===== src/rtl/maze_move_engine_if.sv =====
// Key strobe and wall-map read port shared by maze_move_engine and its host.
// The host side (master) drives keys and map data; the engine side (slave) drives the address.
interface maze_move_engine_if #(
    parameter int COORD_W = 6
);
    logic               KEY_STB;
    logic [7:0]         KEY_CODE;
    logic [COORD_W-1:0] WALL_X;
    logic [COORD_W-1:0] WALL_Y;
    logic               WALL_Q;

    modport master (
        output KEY_STB, KEY_CODE, WALL_Q,
        input  WALL_X, WALL_Y
    );

    modport slave (
        input  KEY_STB, KEY_CODE, WALL_Q,
        output WALL_X, WALL_Y
    );
endinterface


===== src/rtl/maze_move_engine.sv =====
// Maze player-movement engine: key decode, wall-map check, steps, win and pulses.
// Optional undo history is enabled by defining MAZE_UNDO_EN.
module maze_move_engine #(
    parameter int COORD_W    = 6,
    parameter int GRID_W     = 40,
    parameter int GRID_H     = 30,
    parameter int START_X    = 1,
    parameter int START_Y    = 1,
    parameter int GOAL_X     = 38,
    parameter int GOAL_Y     = 28,
    parameter int STEP_W     = 16,
    parameter int UNDO_DEPTH = 8
) (
    input  logic               CLK,
    input  logic               RST,
    maze_move_engine_if.slave  bus,
    output logic [COORD_W-1:0] BALL_X,
    output logic [COORD_W-1:0] BALL_Y,
    output logic [STEP_W-1:0]  STEPS,
    output logic               WIN,
    output logic               BUSY,
    output logic               CLICK,
    output logic               BUMP
);
    typedef enum logic [1:0] {IDLE, REQ, CHK, WON} state_t;

    localparam logic [COORD_W-1:0] SX = COORD_W'(START_X);
    localparam logic [COORD_W-1:0] SY = COORD_W'(START_Y);
    localparam logic [COORD_W-1:0] GX = COORD_W'(GOAL_X);
    localparam logic [COORD_W-1:0] GY = COORD_W'(GOAL_Y);
    localparam logic signed [COORD_W:0] GW_S = (COORD_W+1)'(GRID_W);
    localparam logic signed [COORD_W:0] GH_S = (COORD_W+1)'(GRID_H);
    localparam logic signed [COORD_W:0] P1 = (COORD_W+1)'(1);
    localparam bit START_WON = (START_X == GOAL_X) && (START_Y == GOAL_Y);
    localparam logic [STEP_W-1:0] STEP_MAX = '1;
    localparam logic [STEP_W-1:0] STEP_ONE = STEP_W'(1);
    localparam logic [7:0] K_W  = 8'h1D;
    localparam logic [7:0] K_S  = 8'h1B;
    localparam logic [7:0] K_A  = 8'h1C;
    localparam logic [7:0] K_D  = 8'h23;
    localparam logic [7:0] K_R  = 8'h2D;

    state_t             state_q, state_d;
    logic [COORD_W-1:0] bx_q, bx_d, by_q, by_d;
    logic [COORD_W-1:0] tx_q, tx_d, ty_q, ty_d;
    logic [STEP_W-1:0]  steps_q, steps_d;
    logic               win_q, win_d;
    logic               click_q, click_d;
    logic               bump_q, bump_d;

    logic                      is_dir, in_range, restart;
    logic signed [COORD_W:0]   dx, dy, nx, ny;

`ifdef MAZE_UNDO_EN
    localparam int PW = (UNDO_DEPTH > 1) ? $clog2(UNDO_DEPTH) : 1;
    localparam int CW = $clog2(UNDO_DEPTH + 1);
    localparam logic [PW-1:0] PTR_LAST = PW'(UNDO_DEPTH - 1);
    localparam logic [PW-1:0] PTR_ONE  = PW'(1);
    localparam logic [CW-1:0] CNT_FULL = CW'(UNDO_DEPTH);
    localparam logic [CW-1:0] CNT_ONE  = CW'(1);
    localparam logic [7:0] K_BS = 8'h66;

    logic [COORD_W-1:0] hx_q [UNDO_DEPTH];
    logic [COORD_W-1:0] hx_d [UNDO_DEPTH];
    logic [COORD_W-1:0] hy_q [UNDO_DEPTH];
    logic [COORD_W-1:0] hy_d [UNDO_DEPTH];
    logic [PW-1:0]      hp_q, hp_d, hp_prev;
    logic [CW-1:0]      hc_q, hc_d;

    // hp_q is the next write slot; full history overwrites the oldest entry
    assign hp_prev = (hp_q == '0) ? PTR_LAST : hp_q - PTR_ONE;
`else
    localparam int unused_undo_depth = UNDO_DEPTH;
`endif

    always_comb begin
        is_dir = 1'b0;
        dx     = '0;
        dy     = '0;
        case (bus.KEY_CODE)
            K_W: begin is_dir = 1'b1; dy = -P1; end
            K_S: begin is_dir = 1'b1; dy = P1;  end
            K_A: begin is_dir = 1'b1; dx = -P1; end
            K_D: begin is_dir = 1'b1; dx = P1;  end
            default: ;
        endcase
        nx = $signed({1'b0, bx_q}) + dx;
        ny = $signed({1'b0, by_q}) + dy;
        in_range = !nx[COORD_W] && (nx < GW_S) &&
                   !ny[COORD_W] && (ny < GH_S);
    end

    always_comb begin
        state_d = state_q;
        bx_d    = bx_q;
        by_d    = by_q;
        tx_d    = tx_q;
        ty_d    = ty_q;
        steps_d = steps_q;
        click_d = 1'b0;
        bump_d  = 1'b0;
        restart = 1'b0;
`ifdef MAZE_UNDO_EN
        hx_d = hx_q;
        hy_d = hy_q;
        hp_d = hp_q;
        hc_d = hc_q;
`endif
        unique case (state_q)
            IDLE: begin
                if (bus.KEY_STB) begin
                    if (is_dir) begin
                        if (in_range) begin
                            tx_d    = nx[COORD_W-1:0];
                            ty_d    = ny[COORD_W-1:0];
                            state_d = REQ;
                        end else begin
                            bump_d = 1'b1;
                        end
                    end else if (bus.KEY_CODE == K_R) begin
                        restart = 1'b1;
`ifdef MAZE_UNDO_EN
                    end else if (bus.KEY_CODE == K_BS) begin
                        if (hc_q == '0) begin
                            bump_d = 1'b1;
                        end else begin
                            bx_d    = hx_q[hp_prev];
                            by_d    = hy_q[hp_prev];
                            hp_d    = hp_prev;
                            hc_d    = hc_q - CNT_ONE;
                            click_d = 1'b1;
                            if (steps_q != '0)
                                steps_d = steps_q - STEP_ONE;
                        end
`endif
                    end
                end
            end
            REQ: state_d = CHK;
            CHK: begin
                if (bus.WALL_Q) begin
                    bump_d  = 1'b1;
                    state_d = IDLE;
                end else begin
                    bx_d    = tx_q;
                    by_d    = ty_q;
                    click_d = 1'b1;
                    if (steps_q != STEP_MAX)
                        steps_d = steps_q + STEP_ONE;
`ifdef MAZE_UNDO_EN
                    hx_d[hp_q] = bx_q;
                    hy_d[hp_q] = by_q;
                    hp_d = (hp_q == PTR_LAST) ? '0 : hp_q + PTR_ONE;
                    if (hc_q != CNT_FULL)
                        hc_d = hc_q + CNT_ONE;
`endif
                    state_d = (tx_q == GX && ty_q == GY) ? WON : IDLE;
                end
            end
            WON: begin
                if (bus.KEY_STB && bus.KEY_CODE == K_R)
                    restart = 1'b1;
            end
            default: state_d = IDLE;
        endcase
        if (restart) begin
            bx_d    = SX;
            by_d    = SY;
            steps_d = '0;
            state_d = START_WON ? WON : IDLE;
`ifdef MAZE_UNDO_EN
            hp_d = '0;
            hc_d = '0;
`endif
        end
        // WIN tracks the ball position it is registered alongside
        win_d = (bx_d == GX) && (by_d == GY);
    end

    always_ff @(posedge CLK) begin
        if (RST) begin
            state_q <= START_WON ? WON : IDLE;
            bx_q    <= SX;
            by_q    <= SY;
            tx_q    <= SX;
            ty_q    <= SY;
            steps_q <= '0;
            win_q   <= START_WON;
            click_q <= 1'b0;
            bump_q  <= 1'b0;
        end else begin
            state_q <= state_d;
            bx_q    <= bx_d;
            by_q    <= by_d;
            tx_q    <= tx_d;
            ty_q    <= ty_d;
            steps_q <= steps_d;
            win_q   <= win_d;
            click_q <= click_d;
            bump_q  <= bump_d;
        end
    end

`ifdef MAZE_UNDO_EN
    always_ff @(posedge CLK) begin
        if (RST) begin
            hp_q <= '0;
            hc_q <= '0;
        end else begin
            hp_q <= hp_d;
            hc_q <= hc_d;
        end
    end

    always_ff @(posedge CLK) begin
        hx_q <= hx_d;
        hy_q <= hy_d;
    end
`endif

    assign bus.WALL_X = tx_q;
    assign bus.WALL_Y = ty_q;
    assign BALL_X     = bx_q;
    assign BALL_Y     = by_q;
    assign STEPS      = steps_q;
    assign WIN        = win_q;
    assign BUSY       = (state_q == REQ) || (state_q == CHK);
    assign CLICK      = click_q;
    assign BUMP       = bump_q;
endmodule

===== src/flat_wrapper.sv =====
// flat-port wrapper written by rule: the top's interface ports become plain ports
module maze_move_engine_flat 
#(
    parameter int COORD_W    = 6,
    parameter int GRID_W     = 40,
    parameter int GRID_H     = 30,
    parameter int START_X    = 1,
    parameter int START_Y    = 1,
    parameter int GOAL_X     = 38,
    parameter int GOAL_Y     = 28,
    parameter int STEP_W     = 16,
    parameter int UNDO_DEPTH = 8
)
  (CLK, RST, BALL_X, BALL_Y, STEPS, WIN, BUSY, CLICK, BUMP, bus_KEY_STB, bus_KEY_CODE, bus_WALL_Q, bus_WALL_X, bus_WALL_Y);
  maze_move_engine_if #(.COORD_W(COORD_W)) bus_i ();
  input  logic CLK;
  input  logic RST;
  output logic [COORD_W-1:0] BALL_X;
  output logic [COORD_W-1:0] BALL_Y;
  output logic [STEP_W-1:0] STEPS;
  output logic WIN;
  output logic BUSY;
  output logic CLICK;
  output logic BUMP;
  input wire logic [$bits(bus_i.KEY_STB)-1:0] bus_KEY_STB;
  input wire logic [$bits(bus_i.KEY_CODE)-1:0] bus_KEY_CODE;
  input wire logic [$bits(bus_i.WALL_Q)-1:0] bus_WALL_Q;
  output wire logic [$bits(bus_i.WALL_X)-1:0] bus_WALL_X;
  output wire logic [$bits(bus_i.WALL_Y)-1:0] bus_WALL_Y;
  assign bus_i.KEY_STB = bus_KEY_STB;
  assign bus_i.KEY_CODE = bus_KEY_CODE;
  assign bus_i.WALL_Q = bus_WALL_Q;
  assign bus_WALL_X = bus_i.WALL_X;
  assign bus_WALL_Y = bus_i.WALL_Y;
  maze_move_engine #(.COORD_W(COORD_W), .GRID_W(GRID_W), .GRID_H(GRID_H), .START_X(START_X), .START_Y(START_Y), .GOAL_X(GOAL_X), .GOAL_Y(GOAL_Y), .STEP_W(STEP_W), .UNDO_DEPTH(UNDO_DEPTH)) u_core (.CLK(CLK), .RST(RST), .bus(bus_i), .BALL_X(BALL_X), .BALL_Y(BALL_Y), .STEPS(STEPS), .WIN(WIN), .BUSY(BUSY), .CLICK(CLICK), .BUMP(BUMP));
endmodule

===== config.mk =====
export PLATFORM = asap7
export DESIGN_NAME = maze_move_engine_flat
export DESIGN_NICKNAME = d
export VERILOG_FILES = /design/src/rtl/maze_move_engine_if.sv /design/src/rtl/maze_move_engine.sv /design/src/flat_wrapper.sv
export SDC_FILE = /design/constraint.sdc
export NUM_CORES = 1
export LEC_CHECK = 0
export ABC_AREA = 0
export BUFFER_PORTS_ARGS = -buffer_cell BUFx4_ASAP7_75t_R
export CORE_MARGIN = 2.5
export CORE_UTILIZATION = 45
export CORNER = WC
export CTS_CLUSTER_SIZE = 8
export DETAILED_ROUTE_END_ITERATION = 8
export PLACE_DENSITY_LB_ADDON = 0.3
export SYNTH_ARGS = -nofsm -noshare
export SYNTH_HDL_FRONTEND = slang
export SYNTH_SLANG_ARGS = --single-unit

===== constraint.sdc =====
# times in ps, capacitances in fF
create_clock -name CLK -period 770 [get_ports CLK]
set_input_delay 38.5 -clock CLK [delete_from_list [all_inputs] [get_ports CLK]]
set_output_delay 38.5 -clock CLK [all_outputs]
set_load 2 [all_outputs]

===== asap7_excerpts/config.mk =====
# From asap7/config.mk (excerpt)
# The design's config.mk overrides what is set with ?=.
export DONT_USE_CELLS          = *x1p*_ASAP7* *xp*_ASAP7*
export DONT_USE_CELLS          += SDF* ICG*
export IO_PLACER_H             ?= M4
export IO_PLACER_V             ?= M5
export PLACE_DENSITY ?= 0.60
export MIN_ROUTING_LAYER       ?= M2
export MIN_CLK_ROUTING_LAYER   ?= M4
export MAX_ROUTING_LAYER       ?= M7

===== asap7_excerpts/tech.lef =====
# From asap7/lef/asap7_tech_1x_201209.lef (excerpt)
LAYER M2
  TYPE ROUTING ;
  DIRECTION HORIZONTAL ;
  WIDTH 0.018 ;
  PITCH 0.045 0.036 ;
END M2
LAYER M3
  TYPE ROUTING ;
  DIRECTION VERTICAL ;
  PITCH 0.036 ;
  WIDTH 0.018 ;
END M3
LAYER M4
  TYPE ROUTING ;
  DIRECTION HORIZONTAL ;
  PITCH 0.048 ;
  WIDTH 0.024 ;
END M4
LAYER M5
  TYPE ROUTING ;
  DIRECTION VERTICAL ;
  PITCH 0.048 ;
  WIDTH 0.024 ;
END M5
LAYER M6
  TYPE ROUTING ;
  DIRECTION HORIZONTAL ;
  PITCH 0.064 ;
  WIDTH 0.032 ;
END M6
LAYER M7
  TYPE ROUTING ;
  DIRECTION VERTICAL ;
  PITCH 0.064 ;
  WIDTH 0.032 ;
  TYPE ROUTING ;
  DIRECTION VERTICAL ;
END M7
# From asap7/lef/asap7sc7p5t_28_R_1x_220121a.lef (excerpt)
SITE asap7sc7p5t
  CLASS CORE ;
  SIZE 0.054 BY 0.270 ;
END asap7sc7p5t

===== asap7_excerpts/setRC.tcl =====
# From asap7/setRC.tcl (excerpt)
# Resistance in kohm and capacitance in fF, per um of wire. Final timing uses extracted values instead.
set_layer_rc -layer M2 -resistance 4.62311E-02 -capacitance 1.84542E-01
set_layer_rc -layer M3 -resistance 3.63251E-02 -capacitance 1.53955E-01
set_layer_rc -layer M4 -resistance 2.03083E-02 -capacitance 1.89434E-01
set_layer_rc -layer M5 -resistance 1.93005E-02 -capacitance 1.71593E-01
set_layer_rc -layer M6 -resistance 1.18619E-02 -capacitance 1.76146E-01
set_layer_rc -layer M7 -resistance 1.25311E-02 -capacitance 1.47030E-01
set_wire_rc -signal -resistance 3.23151E-02 -capacitance 1.73323E-01
set_wire_rc -clock -resistance 5.13971E-02 -capacitance 1.44549E-01

===== asap7_excerpts/cells.lib =====
/* An excerpt, not the whole library; the values are those that the flow read. Cells: for some kinds
   of gate, the type with the most total area after synthesis of the first run. It also covers part
   of the worst setup path after synthesis of the first run. Delay tables are given for some arcs of
   that path, cut to the rows and columns near its slews and loads. Where several tables fit an
   arc's edges, the slowest sets its delay; tables that set no delay on this path are left out.
   Units and nominal conditions, the same in each file, are given once. Everything else is left out.
   */
/* asap7/lib/NLDM/asap7sc7p5t_AO_RVT_SS_nldm_211120.lib.gz */
library (asap7sc7p5t_AO_RVT_SS_nldm_211120) {
  delay_model : table_lookup;
  capacitive_load_unit (1,ff);
  leakage_power_unit : "1pW";
  time_unit : "1ps";
  voltage_unit : "1V";
  nom_temperature : 100;
  nom_voltage : 0.63;
  operating_conditions (PVT_0P63V_100C) {
    process : 1;
    temperature : 100;
    voltage : 0.63;
  }
  lu_table_template (delay_template_7x7_x1) {
    variable_1 : input_net_transition;
    variable_2 : total_output_net_capacitance;
  }
  cell (AOI21x1_ASAP7_75t_R) {
    area : 0.11664;
    pin (Y) {
      direction : output;
      function : "(!A1 * !B) + (!A2 * !B)";
      timing () {
        related_pin : "A1";
        timing_sense : negative_unate;
        timing_type : combinational;
        cell_rise (delay_template_7x7_x1) {
          index_1 ("10, 20, 40");
          index_2 ("0.36, 0.72");
          values ( \
            "13.2334, 15.7095", \
            "15.4834, 18.0804", \
            "18.338, 21.5428" \
          );
        }
      }
    }
    pin (A1) {
      direction : input;
      capacitance : 1.02945;
    }
    pin (A2) {
      direction : input;
      capacitance : 0.885352;
    }
    pin (B) {
      direction : input;
      capacitance : 1.06635;
    }
  }
}
/* asap7/lib/NLDM/asap7sc7p5t_INVBUF_RVT_SS_nldm_220122.lib.gz */
library (asap7sc7p5t_INVBUF_RVT_SS_nldm_211120) {
  cell (INVx1_ASAP7_75t_R) {
    area : 0.04374;
    leakage_power () {
      value : 707.158;
    }
    pin (Y) {
      direction : output;
      function : "!A";
    }
    pin (A) {
      direction : input;
      capacitance : 0.578766;
    }
  }
}
/* asap7/lib/NLDM/asap7sc7p5t_OA_RVT_SS_nldm_211120.lib.gz */
library (asap7sc7p5t_OA_RVT_SS_nldm_211120) {
  lu_table_template (delay_template_7x7_x1) {
    variable_1 : input_net_transition;
    variable_2 : total_output_net_capacitance;
  }
  cell (OA21x2_ASAP7_75t_R) {
    area : 0.10206;
    pin (Y) {
      direction : output;
      function : "(A1 * B) + (A2 * B)";
      timing () {
        related_pin : "B";
        timing_sense : positive_unate;
        timing_type : combinational;
        when : "(A1 * !A2)";
        cell_fall (delay_template_7x7_x1) {
          index_1 ("10, 20");
          index_2 ("1.44, 2.88");
          values ( \
            "26.643, 31.1295", \
            "30.3804, 34.8714" \
          );
        }
      }
    }
    pin (A1) {
      direction : input;
      capacitance : 0.513005;
    }
    pin (A2) {
      direction : input;
      capacitance : 0.542924;
    }
    pin (B) {
      direction : input;
      capacitance : 0.531608;
    }
  }
}
/* asap7/lib/NLDM/asap7sc7p5t_SEQ_RVT_SS_nldm_220123.lib */
library (asap7sc7p5t_SEQ_RVT_SS_nldm_220123) {
  cell (DFFHQNx1_ASAP7_75t_R) {
    area : 0.2916;
    leakage_power () {
      value : 3148.24;
    }
    pin (QN) {
      direction : output;
      function : "IQN";
    }
    pin (CLK) {
      direction : input;
      capacitance : 0.446638;
    }
    pin (D) {
      direction : input;
      capacitance : 0.524726;
    }
    ff (IQN,IQNN) {
      clocked_on : "CLK";
      next_state : "!D";
    }
  }
}
/* asap7/lib/NLDM/asap7sc7p5t_SIMPLE_RVT_SS_nldm_211120.lib.gz */
library (asap7sc7p5t_SIMPLE_RVT_SS_nldm_211120) {
  lu_table_template (delay_template_7x7_x1) {
    variable_1 : input_net_transition;
    variable_2 : total_output_net_capacitance;
  }
  cell (NAND2x1_ASAP7_75t_R) {
    area : 0.08748;
    pin (Y) {
      direction : output;
      function : "(!A) + (!B)";
      timing () {
        related_pin : "B";
        timing_sense : negative_unate;
        timing_type : combinational;
        cell_fall (delay_template_7x7_x1) {
          index_1 ("20, 40, 80, 160");
          index_2 ("0.72, 1.44");
          values ( \
            "13.6523, 17.3212", \
            "17.6222, 22.6604", \
            "22.5577, 29.4689", \
            "28.3729, 38.0318" \
          );
        }
      }
    }
    pin (A) {
      direction : input;
      capacitance : 0.924899;
    }
    pin (B) {
      direction : input;
      capacitance : 0.924444;
    }
  }
  cell (OR3x1_ASAP7_75t_R) {
    area : 0.08748;
    pin (Y) {
      direction : output;
      function : "(A) + (B) + (C)";
      timing () {
        related_pin : "C";
        timing_sense : positive_unate;
        timing_type : combinational;
        cell_fall (delay_template_7x7_x1) {
          index_1 ("5, 10, 20");
          index_2 ("0.72, 1.44");
          values ( \
            "43.1336, 48.6578", \
            "44.2832, 49.8127", \
            "46.2898, 51.8108" \
          );
        }
      }
    }
    pin (A) {
      direction : input;
      capacitance : 0.549179;
    }
    pin (B) {
      direction : input;
      capacitance : 0.510903;
    }
    pin (C) {
      direction : input;
      capacitance : 0.511424;
    }
  }
  cell (XNOR2x2_ASAP7_75t_R) {
    area : 0.16038;
    leakage_power () {
      value : 3279.96;
    }
    pin (Y) {
      direction : output;
      function : "(A * B) + (!A * !B)";
    }
    pin (A) {
      direction : input;
      capacitance : 0.902191;
    }
    pin (B) {
      direction : input;
      capacitance : 0.858791;
    }
  }
}

* The excerpt's cells in the synthesized netlist of the first run
** Cells by type
- DFFHQNx1 :: number 45, total area 13.122 µm²
- INVx1 :: number 60, total area 2.624 µm²
- XNOR2x2 :: number 14, total area 2.245 µm²
- NAND2x1 :: number 23, total area 2.012 µm²
- OR3x1 :: number 20, total area 1.750 µm²
- AOI21x1 :: number 9, total area 1.050 µm²
- OA21x2 :: number 10, total area 1.021 µm²
- other types (35) :: number 167, total area 18.065 µm²
- all cells :: number 348, total area 41.888 µm²

* Worst setup path after synthesis of the first run, arc by arc
Ideal clock, no wire load.
** Start of the path
- Path kind :: input port to flip-flop
- Input arrival :: 38.5 ps
** Arcs
- NOR2x1 :: arc A -> Y, transitions fall -> rise, input transition 0.0 ps, fanout 2, output load 1.43 fF, arc delay 16.9 ps, arrival at the output 55.4 ps
- AND3x4 :: arc C -> Y, transitions rise -> rise, input transition 27.2 ps, fanout 5, output load 4.79 fF, arc delay 50.1 ps, arrival at the output 105.4 ps
- BUFx6f :: arc A -> Y, transitions rise -> rise, input transition 29.1 ps, fanout 10, output load 6.51 fF, arc delay 33.7 ps, arrival at the output 139.1 ps
- AND3x1 :: arc A -> Y, transitions rise -> rise, input transition 22.0 ps, fanout 4, output load 3.20 fF, arc delay 55.2 ps, arrival at the output 194.3 ps
- NAND2x1 :: arc B -> Y, transitions rise -> fall, input transition 53.7 ps, fanout 1, output load 1.40 fF, arc delay 24.6 ps, arrival at the output 219.0 ps
- FAx1 :: arc CI -> CON, transitions fall -> rise, input transition 27.7 ps, fanout 3, output load 1.81 fF, arc delay 48.7 ps, arrival at the output 267.7 ps
- XNOR2x2 :: arc B -> Y, transitions rise -> fall, input transition 90.4 ps, fanout 2, output load 1.10 fF, arc delay 69.3 ps, arrival at the output 337.0 ps
- OA21x2 :: arc B -> Y, transitions fall -> fall, input transition 17.9 ps, fanout 2, output load 1.03 fF, arc delay 28.3 ps, arrival at the output 365.3 ps
- OA21x2 :: arc A1 -> Y, transitions fall -> fall, input transition 15.9 ps, fanout 1, output load 0.36 fF, arc delay 35.0 ps, arrival at the output 400.2 ps
- OA211x2 :: arc B -> Y, transitions fall -> fall, input transition 12.5 ps, fanout 2, output load 1.10 fF, arc delay 53.7 ps, arrival at the output 453.9 ps
- OR4x1 :: arc A -> Y, transitions fall -> fall, input transition 22.8 ps, fanout 1, output load 1.12 fF, arc delay 56.5 ps, arrival at the output 510.4 ps
- BUFx6f :: arc A -> Y, transitions fall -> fall, input transition 26.6 ps, fanout 10, output load 8.10 fF, arc delay 36.8 ps, arrival at the output 547.2 ps
- BUFx12f :: arc A -> Y, transitions fall -> fall, input transition 21.0 ps, fanout 10, output load 7.28 fF, arc delay 30.3 ps, arrival at the output 577.5 ps
- OR3x1 :: arc C -> Y, transitions fall -> fall, input transition 14.2 ps, fanout 1, output load 1.03 fF, arc delay 47.5 ps, arrival at the output 625.0 ps
- AOI21x1 :: arc A1 -> Y, transitions fall -> rise, input transition 22.0 ps, fanout 1, output load 0.52 fF, arc delay 17.0 ps, arrival at the output 642.0 ps
** At the end point
- Arrival :: 642.0 ps
- Data required time :: 740.1 ps
- Setup slack :: 98.1 ps

==> flow_summary.ini, run 1 <==
[clock_tree]
htree_levels = 2
clock_latency_ps = 86
clock_sinks = 45
cts_resized = 0
clockBufferDepth = 2
cts_buffers = 5
postCtsSetupRepairBufs = 0
clkTransAtPathRegs_ps = 67
clockRootBuffer = BUFx2
cts_tree = built

[sta]
setup_tns_ps = 0
skew_ps = 10.1
final_hold_viol_count = 0
worstMarginPinSlew_ps = 210
maxSlewViolCount = 0
setup_viol = 0
slew_headroom = 0.344
period_needed_ps = 675
finalCritPeriodShare = 0.877
hold_slack_ps = 6.48
timing.fmax_ghz = 1.48
rsz0062_at_grt = no

[synth]
ys_ff_latch = 45
synth.distinct_cells = 42
dominantRegCellSynth = DFFHQNx1
seq_area_frac_synth = 0.313
syn_area_per_cell_sq_um = 0.120
synth-warning-count = 1
synthCells = 348
async_flop_share = 0
synth_nets = 362
synth_area_sq_um = 41.9

[drt]
wl_per_cell_um = 1.93
routed_wl_um = 872
drt-pass1-iter-count = 3
ant_nets = 0
via_per_inst = 6.49
vias = 2925
drtIter0Drc = 74
drc = 0

[critical_path]
r2r_cells = 11
path_cells = INVx1, NAND2x1, FAx1, INVx1, AND5x1, AO21x1, XNOR2x2, AOI21x1, BUFx2, OR3x1, AO21x1
crit_path_end_kind = flop
cp.arrival_ps = 738
max_stage_delay_ps = 129
critPathMaxFanout = 12
reg2reg_slack_ps = 95
r2r-start = u_core.BALL_X[0]$_SDFF_PP1_
r2r-end = u_core.bus.WALL_X[0]$_SDFFE_PP1P_
critical_path_class = reg2reg
slowest_stage = DFFHQNx1
cp-start-kind = flop
worstPathRequired_ps = 833

[floorplanning]
core_sq_um = 87.7
io_pins = 56
rows = 34
die_area_sq_um = 215
die_x_um = 14.6
die_h_um = 14.6
start_util = 0.477

[min_path]
hold_depth = 3
hold_path.class = in2reg
hold_end = u_core.bus.WALL_X[2]$_SDFFE_PP0P_
hold_start = RST

[grt]
grt_pass1_vias = 2842
grt_use_total = 0.0500
grt_max_degree = 20
grt_overflow_total = 0
grt_pass1_wl_um = 1410

[pwr]
power.density_nw_per_um2 = 1810
irDropWorstVdd_v = 0.000892
total_leakage_power_uw = 0.743

[final_layout]
diodes = 0
fin_cells = 451
syn_to_final_growth_pct = 13.1
fin_util = 0.540
fin_nets = 396
layout_commonest_cell = INVx1
drive_above_1_share = 0.379
final_cell_mix = INVx1, BUFx4, DFFHQNx1

[place]
place_congestion = 0.529
port_buffers = 55
hpwl_um = 707
placed_cells = 442

[status]
outcome = finished clean

[job]
cap_violations = 0
-- layer usage --
layer  routed length [um]  GRT usage
M7                      0          0
M5                     17     0.0109
M6                      0          0
M2                    344      0.110
M3                    401     0.0942
M4                    109     0.0293
-- power breakdown --
group          leakage [uW]  total, uW  internal [uW]  switching, uW
sequential            0.116       54.3           54.1         0.0620
combinational         0.619       5.62           2.16           2.84
clock               0.00849       25.9           7.44           18.4
total                 0.743       85.8           63.7           21.3
-- final cells by class --
class | instances | area, sq um
multi-input cells | 206 | 22.8
repair buffers | 61 | 6.07
clock inverters | 2 | 0.175
well taps | 68 | 1.98
fillers | 496 | 40.4
clock buffers | 6 | 0.437
flip-flops and latches | 45 | 13.1
inverters | 63 | 2.81
-- state kept, by name, indices dropped and copies added (netlist names) --
signal / cells
u_core.bus.WALL_X: 6
u_core.STEPS: 16
u_core.BALL_Y: 6
u_core.CLICK: 1
u_core.BUMP: 1
u_core.WIN: 1
u_core.state_q: 2
u_core.BALL_X: 6
u_core.bus.WALL_Y: 6
-- stage by stage --
step / power (uW) / setup slack [ps] / cell area, sq um
floorplan: 60.3 / 98.1 / 41.9
global placement: 62.1 / 58.9 / 46.7
detailed placement: 62.2 / 47.5 / 46.7
CTS: 86.1 / 102 / 47.4
global route: 88.2 / 69.7 / 47.4
finish: 85.8 / 95.1 / 47.4
-- worst max-delay path: cells and delay by family, from the launching register on --
family / cells / cell delay (ps)
buffers and inverters: 3 / 165
and+or+nand+nor: 3 / 137
DFF: 1 / 129
AOI/OAI and AO/OA: 3 / 115
xor gates and xnor gates: 1 / 57
adders and majority gates: 1 / 45
-- Yosys cell counts, drive strengths merged, types with 2 or more instances --
cell type	n	area share
NAND3	2	0.0077
AND2	11	0.024
AND4	9	0.022
AND5	9	0.029
AND3	20	0.048
XOR2	2	0.0077
AOI21	9	0.025
AO31	2	0.011
INV	63	0.067
OR5	2	0.0056
NOR2	10	0.022
OAI21	12	0.033
OR4	7	0.017
XNOR2	15	0.058
DFFHQN	45	0.31
OR3	20	0.042
BUF	34	0.076
AO21	10	0.021
NAND2	24	0.052
OR2	6	0.013
OA21	10	0.024
OA211	19	0.053
FA	2	0.0097
-- timing repair --
action                     4_1_cts  5_1_grt
hold buffers                     1        0
setup endpoints to repair        0        0
hold endpoints to repair         4        0
-- worst max-delay path by stage --
stage,cells past startpoint,startpoint,to
2_1_floorplan,15,bus_KEY_CODE[6],u_core.bus.WALL_Y[1]$_SDFFE_PP0P_
4_1_cts,12,u_core.BALL_X[0]$_SDFF_PP1_,u_core.bus.WALL_X[4]$_SDFFE_PP0P_
5_1_grt,11,u_core.BALL_X[0]$_SDFF_PP1_,u_core.bus.WALL_X[0]$_SDFFE_PP1P_
3_3_place_gp,14,bus_KEY_CODE[6],u_core.bus.WALL_X[3]$_SDFFE_PP0P_
6_report,11,u_core.BALL_X[0]$_SDFF_PP1_,u_core.bus.WALL_X[0]$_SDFFE_PP1P_
3_5_place_dp,14,bus_KEY_CODE[6],u_core.bus.WALL_X[4]$_SDFFE_PP0P_
-- cell families (layout without fill, tap and decap cells) --
family                     count (synthesis)  in the layout  synth area share
xor gates and xnor gates                  17             17            0.0654
adders and majority gates                  2              2           0.00975
AOI/OAI and AO/OA                         66             66             0.183
DFF                                       45             45             0.313
buffers and inverters                     97            132             0.143
and+or+nand+nor                          121            121             0.286
Power figures use the tool's default switching activity.
==> run 2, diff against run 1 <==
--- a/config.mk
+++ b/config.mk
@@ -7,6 +7,7 @@
 export LEC_CHECK = 0
 export ABC_AREA = 0
 export BUFFER_PORTS_ARGS = -buffer_cell BUFx4_ASAP7_75t_R
+export CAP_MARGIN = 10
 export CORE_MARGIN = 2.5
 export CORE_UTILIZATION = 45
 export CORNER = WC
==> constraint.sdc (replaced) <==
# times in ps, capacitances in fF
create_clock -name CLK -period 634 [get_ports CLK]
set_input_delay 31.7 -clock CLK [delete_from_list [all_inputs] [get_ports CLK]]
set_output_delay 31.7 -clock CLK [all_outputs]
set_load 2 [all_outputs]
==> run 2 against run 1 <==
Sequential share of layout area fell by 1.3 points. Clock power up 61%. Combinational power is 39% higher. Final cell count grew 4.7%. Design area rose by 5.1%. Global-route usage increased by 0.067 points. Critical endpoint is now u_core.bus.WALL_Y[0]$_SDFFE_PP1P_.
==> flow_summary.ini, run 2 (synthesized netlist as in run 1, its figures left out) <==
[clock_tree]
clkTransAtPathRegs_ps = 65
clockBufferDepth = 2
clockRootBuffer = BUFx2
clock_latency_ps = 84
cts_resized = 0
htree_levels = 2
cts_tree = built
cts_buffers = 5
clock_sinks = 45

[critical_path]
cp-start-kind = flop
worstPathRequired_ps = 694
slowest_stage = DFFHQNx1
path_cells = FAx1, XNOR2x2, OA21x2, OA21x2, OA211x2, OR4x1, BUFx6f, BUFx3, OAI21x1, AO21x1
cp_common_cell = OA21x2
cp.arrival_ps = 674
critical_path_class = reg2reg
critPathMaxFanout = 16
max_stage_delay_ps = 134
crit_path_end_kind = flop

[place]
placed_cells = 463
place_congestion = 0.559
port_buffers = 55
hpwl_um = 747

[sta]
skew_ps = 10.8
slew_headroom = 0.350
finalCritPeriodShare = 0.968
setup_tns_ps = 0
rsz0062_at_grt = no
period_needed_ps = 614
maxSlewViolCount = 0
timing.fmax_ghz = 1.63
setup_viol = 0
final_hold_viol_count = 0
hold_slack_ps = 27.4
worstMarginPinSlew_ps = 208

[final_layout]
final_cell_mix = INVx1, BUFx4, DFFHQNx1
fin_util = 0.567
fin_nets = 418
fin_cells = 472
diodes = 0
syn_to_final_growth_pct = 18.9
largest_reg_flops = 16
layout_commonest_cell = INVx1
drive_above_1_share = 0.423

[grt]
grt_max_degree = 23
grt_pass1_wl_um = 1420
grt_pass1_vias = 2903
grt_overflow_total = 0
grt_use_total = 0.0507

[floorplanning]
die_x_um = 14.6
io_pins = 56
start_util = 0.477
die_area_sq_um = 215
core_sq_um = 87.7
die_h_um = 14.6
rows = 34

[drt]
drc = 0
highest_layer = M5
drtIter0Drc = 96
m3_length_um = 423
wl_per_cell_um = 1.89
routed_wl_um = 893
wl_m2_um = 341
via_per_inst = 6.39
drt-pass1-iter-count = 4
wl_m4_um = 94
ant_nets = 0
vias = 3018

[pwr]
power.density_nw_per_um2 = 2320
total_leakage_power_uw = 0.803
irDropWorstVdd_v = 0.00139

[job]
cap_violations = 0

[status]
outcome = finished clean

[min_path]
hold_path.class = in2reg
[run 2: cell types whose count changed in the layout (fill, tap and decap cells not counted), sizes merged]
cell  previous run  this run
BUF             67        90
INV             65        63
[run 2: area by class of cell]
cell class | instances | area, sq um
Clock buffer | 7 | 0.919
Fill cell | 472 | 38.0
Inverter | 63 | 2.83
Multi-Input combinational cell | 206 | 23.1
Sequential cell | 45 | 13.1
Tap cell | 68 | 1.98
Timing Repair Buffer | 83 | 7.87
[run 2: final timing paths]
check	endpoint	startpoint	slack (ps)	cells past startpoint
hold / removal	u_core.bus.WALL_X[2]$_SDFFE_PP0P_	RST	27	4
setup reg to reg	u_core.bus.WALL_Y[0]$_SDFFE_PP1P_	u_core.BALL_Y[1]$_SDFF_PP0_	20	10
hold reg to reg	u_core.bus.WALL_X[5]$_SDFFE_PP0P_	u_core.bus.WALL_X[5]$_SDFFE_PP0P_	102	3
setup / recovery	u_core.bus.WALL_Y[0]$_SDFFE_PP1P_	u_core.BALL_Y[1]$_SDFF_PP0_	20	10
[run 2: power by group]
group	internal (uW)	switching (uW)
Sequential	65.7	0.0662
Combinational	3.36	3.78
Clock	20.9	20.7
Total	90.0	24.6
[run 2: metrics by stage]
| stage | area [sq um] | worst slack [ps] | total power, uW |
|---|---|---|---|
| finish | 49.8 | 20.1 | 115 |
| floorplan | 42.2 | -11.4 | 73.2 |
| detailed placement | 48.7 | -16.0 | 76.4 |
| CTS | 49.7 | 25.3 | 115 |
| global placement | 48.7 | -7.95 | 76.3 |
| global route | 49.8 | 4.85 | 118 |
[run 2: repair_timing]
item | CTS | global route
hold buffers | 1 | 1
setup buffers | 0 | 0
hold endpoints to repair | 7 | 4
[run 2: critical path: cells and delay by family (launching register included)]
| kind | cells | cell delay, ps |
|---|---|---|
| compound gates | 5 | 167 |
| xor+xnor | 1 | 74 |
| fa+ha+maj | 1 | 71 |
| buf+inv | 2 | 76 |
| flops | 1 | 134 |
| simple gates | 1 | 63 |
[run 2: layer usage]
metal,global-route usage,vias up
M3,0.101,160
M7,0,-
M2,0.107,1571
M4,0.0247,34
M5,0.0135,0
M6,0,0
M1,-,1253
==> run 3, diff against run 2 <==
--- a/config.mk
+++ b/config.mk
@@ -11,9 +11,10 @@
 export CORE_MARGIN = 2.5
 export CORE_UTILIZATION = 45
 export CORNER = WC
+export CTS_BUF_LIST = BUFx16f_ASAP7_75t_R
 export CTS_CLUSTER_SIZE = 8
 export DETAILED_ROUTE_END_ITERATION = 8
-export PLACE_DENSITY_LB_ADDON = 0.3
+export PLACE_DENSITY = 0.65
 export SYNTH_ARGS = -nofsm -noshare
 export SYNTH_HDL_FRONTEND = slang
 export SYNTH_SLANG_ARGS = --single-unit
==> run 3 against run 2 <==
Power increased by 27%. Final cell count decreased by 0.42%. Sequential power is 2% higher. Critical path type unchanged. Clock-buffer cell count down 2. Critical path depth shrank 1. Wire length up 2.1%. Sequential share of layout area down 0.39 points. Setup slack improved by 25 ps. Register-to-register slack better by 25 ps. Clock skew decreased by 5.7 ps. Hold slack worse by 9.6 ps. Clock power is 72% higher.
==> flow_summary.ini, run 3 (synthesized netlist as in run 1, its figures left out) <==
[pwr]
switching_share = 0.213
power.density_nw_per_um2 = 2900
p_sw_uw = 31.2
pwr-share-clk = 0.491
irDropWorstVdd_v = 0.00200
p_comb_frac = 0.052
total_leakage_power_uw = 0.823
internal_power_uw = 114
sequentialPowerShare = 0.457
total_power_uw = 146

[floorplanning]
io_pins = 56
rows = 34
die_area_sq_um = 215
die_h_um = 14.6
start_util = 0.477
core_sq_um = 87.7
die_x_um = 14.6

[min_path]
hold_path.class = in2reg
hold_start = RST
hold_depth = 2
hold_end = u_core.bus.WALL_Y[1]$_SDFFE_PP0P_

[critical_path]
r2r-start = u_core.BALL_Y[1]$_SDFF_PP0_
cp-start-kind = flop
crit_path_end_kind = flop
worstPathRequired_ps = 670
critPathMaxFanout = 15
critical_path_class = reg2reg
crit_start = u_core.BALL_Y[1]$_SDFF_PP0_
cp.arrival_ps = 625
r2r_cells = 9
slowest_stage = DFFHQNx1
max_stage_delay_ps = 118
reg2reg_slack_ps = 45
path_cells = FAx1, XNOR2x2, OA21x2, OA21x2, OA211x2, OR4x1, BUFx6f, OR4x1, OAI21x1
r2r-end = u_core.bus.WALL_X[4]$_SDFFE_PP0P_

[sta]
slew_headroom = 0.347
rsz0062_at_grt = no
finalCritPeriodShare = 0.930
skew_ps = 5.10
final_hold_viol_count = 0
worstMarginPinSlew_ps = 209
setup_viol = 0
timing.fmax_ghz = 1.70
period_needed_ps = 589
maxSlewViolCount = 0

[clock_tree]
htree_levels = 2
ctsHoldBuffers = 0
clockRootBuffer = BUFx16f
cts_buffers = 5
clockBufferDepth = 2
cts_resized = 0
clock_sinks = 45
clkTransAtPathRegs_ps = 17
cts_tree = built
clock_latency_ps = 58
postCtsSetupRepairBufs = 0

[drt]
drc = 0
vias = 3046
ant_nets = 0
wl_per_cell_um = 1.94
m3_length_um = 414
wl_m4_um = 79
drtIter0Drc = 89
drt-pass1-iter-count = 2
wl_m2_um = 369
routed_wl_um = 912
via_per_inst = 6.48

[grt]
grt_max_degree = 21
grt_overflow_total = 0
grt_use_total = 0.0515
grt_pass1_vias = 2869
grt_pass1_wl_um = 1430

[final_layout]
seq_area_sq_um = 13.1
layout_commonest_cell = INVx1
drive_above_1_share = 0.420
largest_reg_flops = 16
final_cell_mix = INVx1, BUFx4, DFFHQNx1
syn_to_final_growth_pct = 20.6
diodes = 0
fin_nets = 415
fillers = 506
multi_input_area_sq_um = 23.1
fin_area_sq_um = 50.5
fin_util = 0.576

[place]
hpwl_um = 749
port_buffers = 55
place_congestion = 0.564
placed_cell_area_sq_um = 48.7

[status]
outcome = finished clean

[job]
cap_violations = 0
## run 3: metrics by stage
stage	hold slack, ps	worst slack [ps]	std cells	setup TNS, ps
floorplan	55.9	-11.4	348	-43.3
global placement	78.4	-5.21	462	-15.1
detailed placement	78.7	-12.4	462	-48.9
CTS	16.3	47.9	470	0
global route	17.1	29.6	470	0
finish	17.8	44.7	470	0
## run 3: power groups by stage
| stage | registers [uW] | logic [uW] | clock network [uW] |
|---|---|---|---|
| floorplan | 68.7 | 4.49 | 0 |
| global route | 66.8 | 7.98 | 74.4 |
| finish | 66.9 | 7.64 | 71.9 |
| CTS | 67.0 | 7.67 | 72.1 |
| global placement | 68.7 | 7.58 | 0 |
| detailed placement | 68.7 | 7.66 | 0 |
## run 3: layer usage
layer  vias up  share of wire  track usage
M4          42          0.087       0.0218
M1        1247              -            -
M3         140           0.45       0.0977
M5           0          0.053       0.0179
M6           0              0            0
M7           -              0            0
M2        1617           0.40        0.114
## run 3: final cells by class
cell class | count | area share
Clock buffer | 5 | 0.0317
Clock inverter | 3 | 0.00519
Inverter | 63 | 0.0560
Multi-Input combinational cell | 206 | 0.456
Sequential cell | 45 | 0.260
Tap cell | 68 | 0.0392
Timing Repair Buffer | 80 | 0.152
## run 3: how the worst max path moves through the flow
stage	to	cells after the start
after floorplan	u_core.bus.WALL_X[2]$_SDFFE_PP0P_	15
after global placement	u_core.bus.WALL_X[4]$_SDFFE_PP0P_	14
after detailed placement	u_core.bus.WALL_X[3]$_SDFFE_PP0P_	14
after CTS	u_core.bus.WALL_X[3]$_SDFFE_PP0P_	11
after global routing	u_core.bus.WALL_X[3]$_SDFFE_PP0P_	15
final	u_core.bus.WALL_X[4]$_SDFFE_PP0P_	9
## run 3: worst max-delay path: cells and delay by family, from the launching register on
kind	cells	cell delay, ps
AO/OA/AOI/OAI	4	134
XOR/XNOR	1	74
adder cells (fa/ha/maj)	1	70
buffers and inverters	1	39
flip-flops	1	118
AND/OR/NAND/NOR	2	129
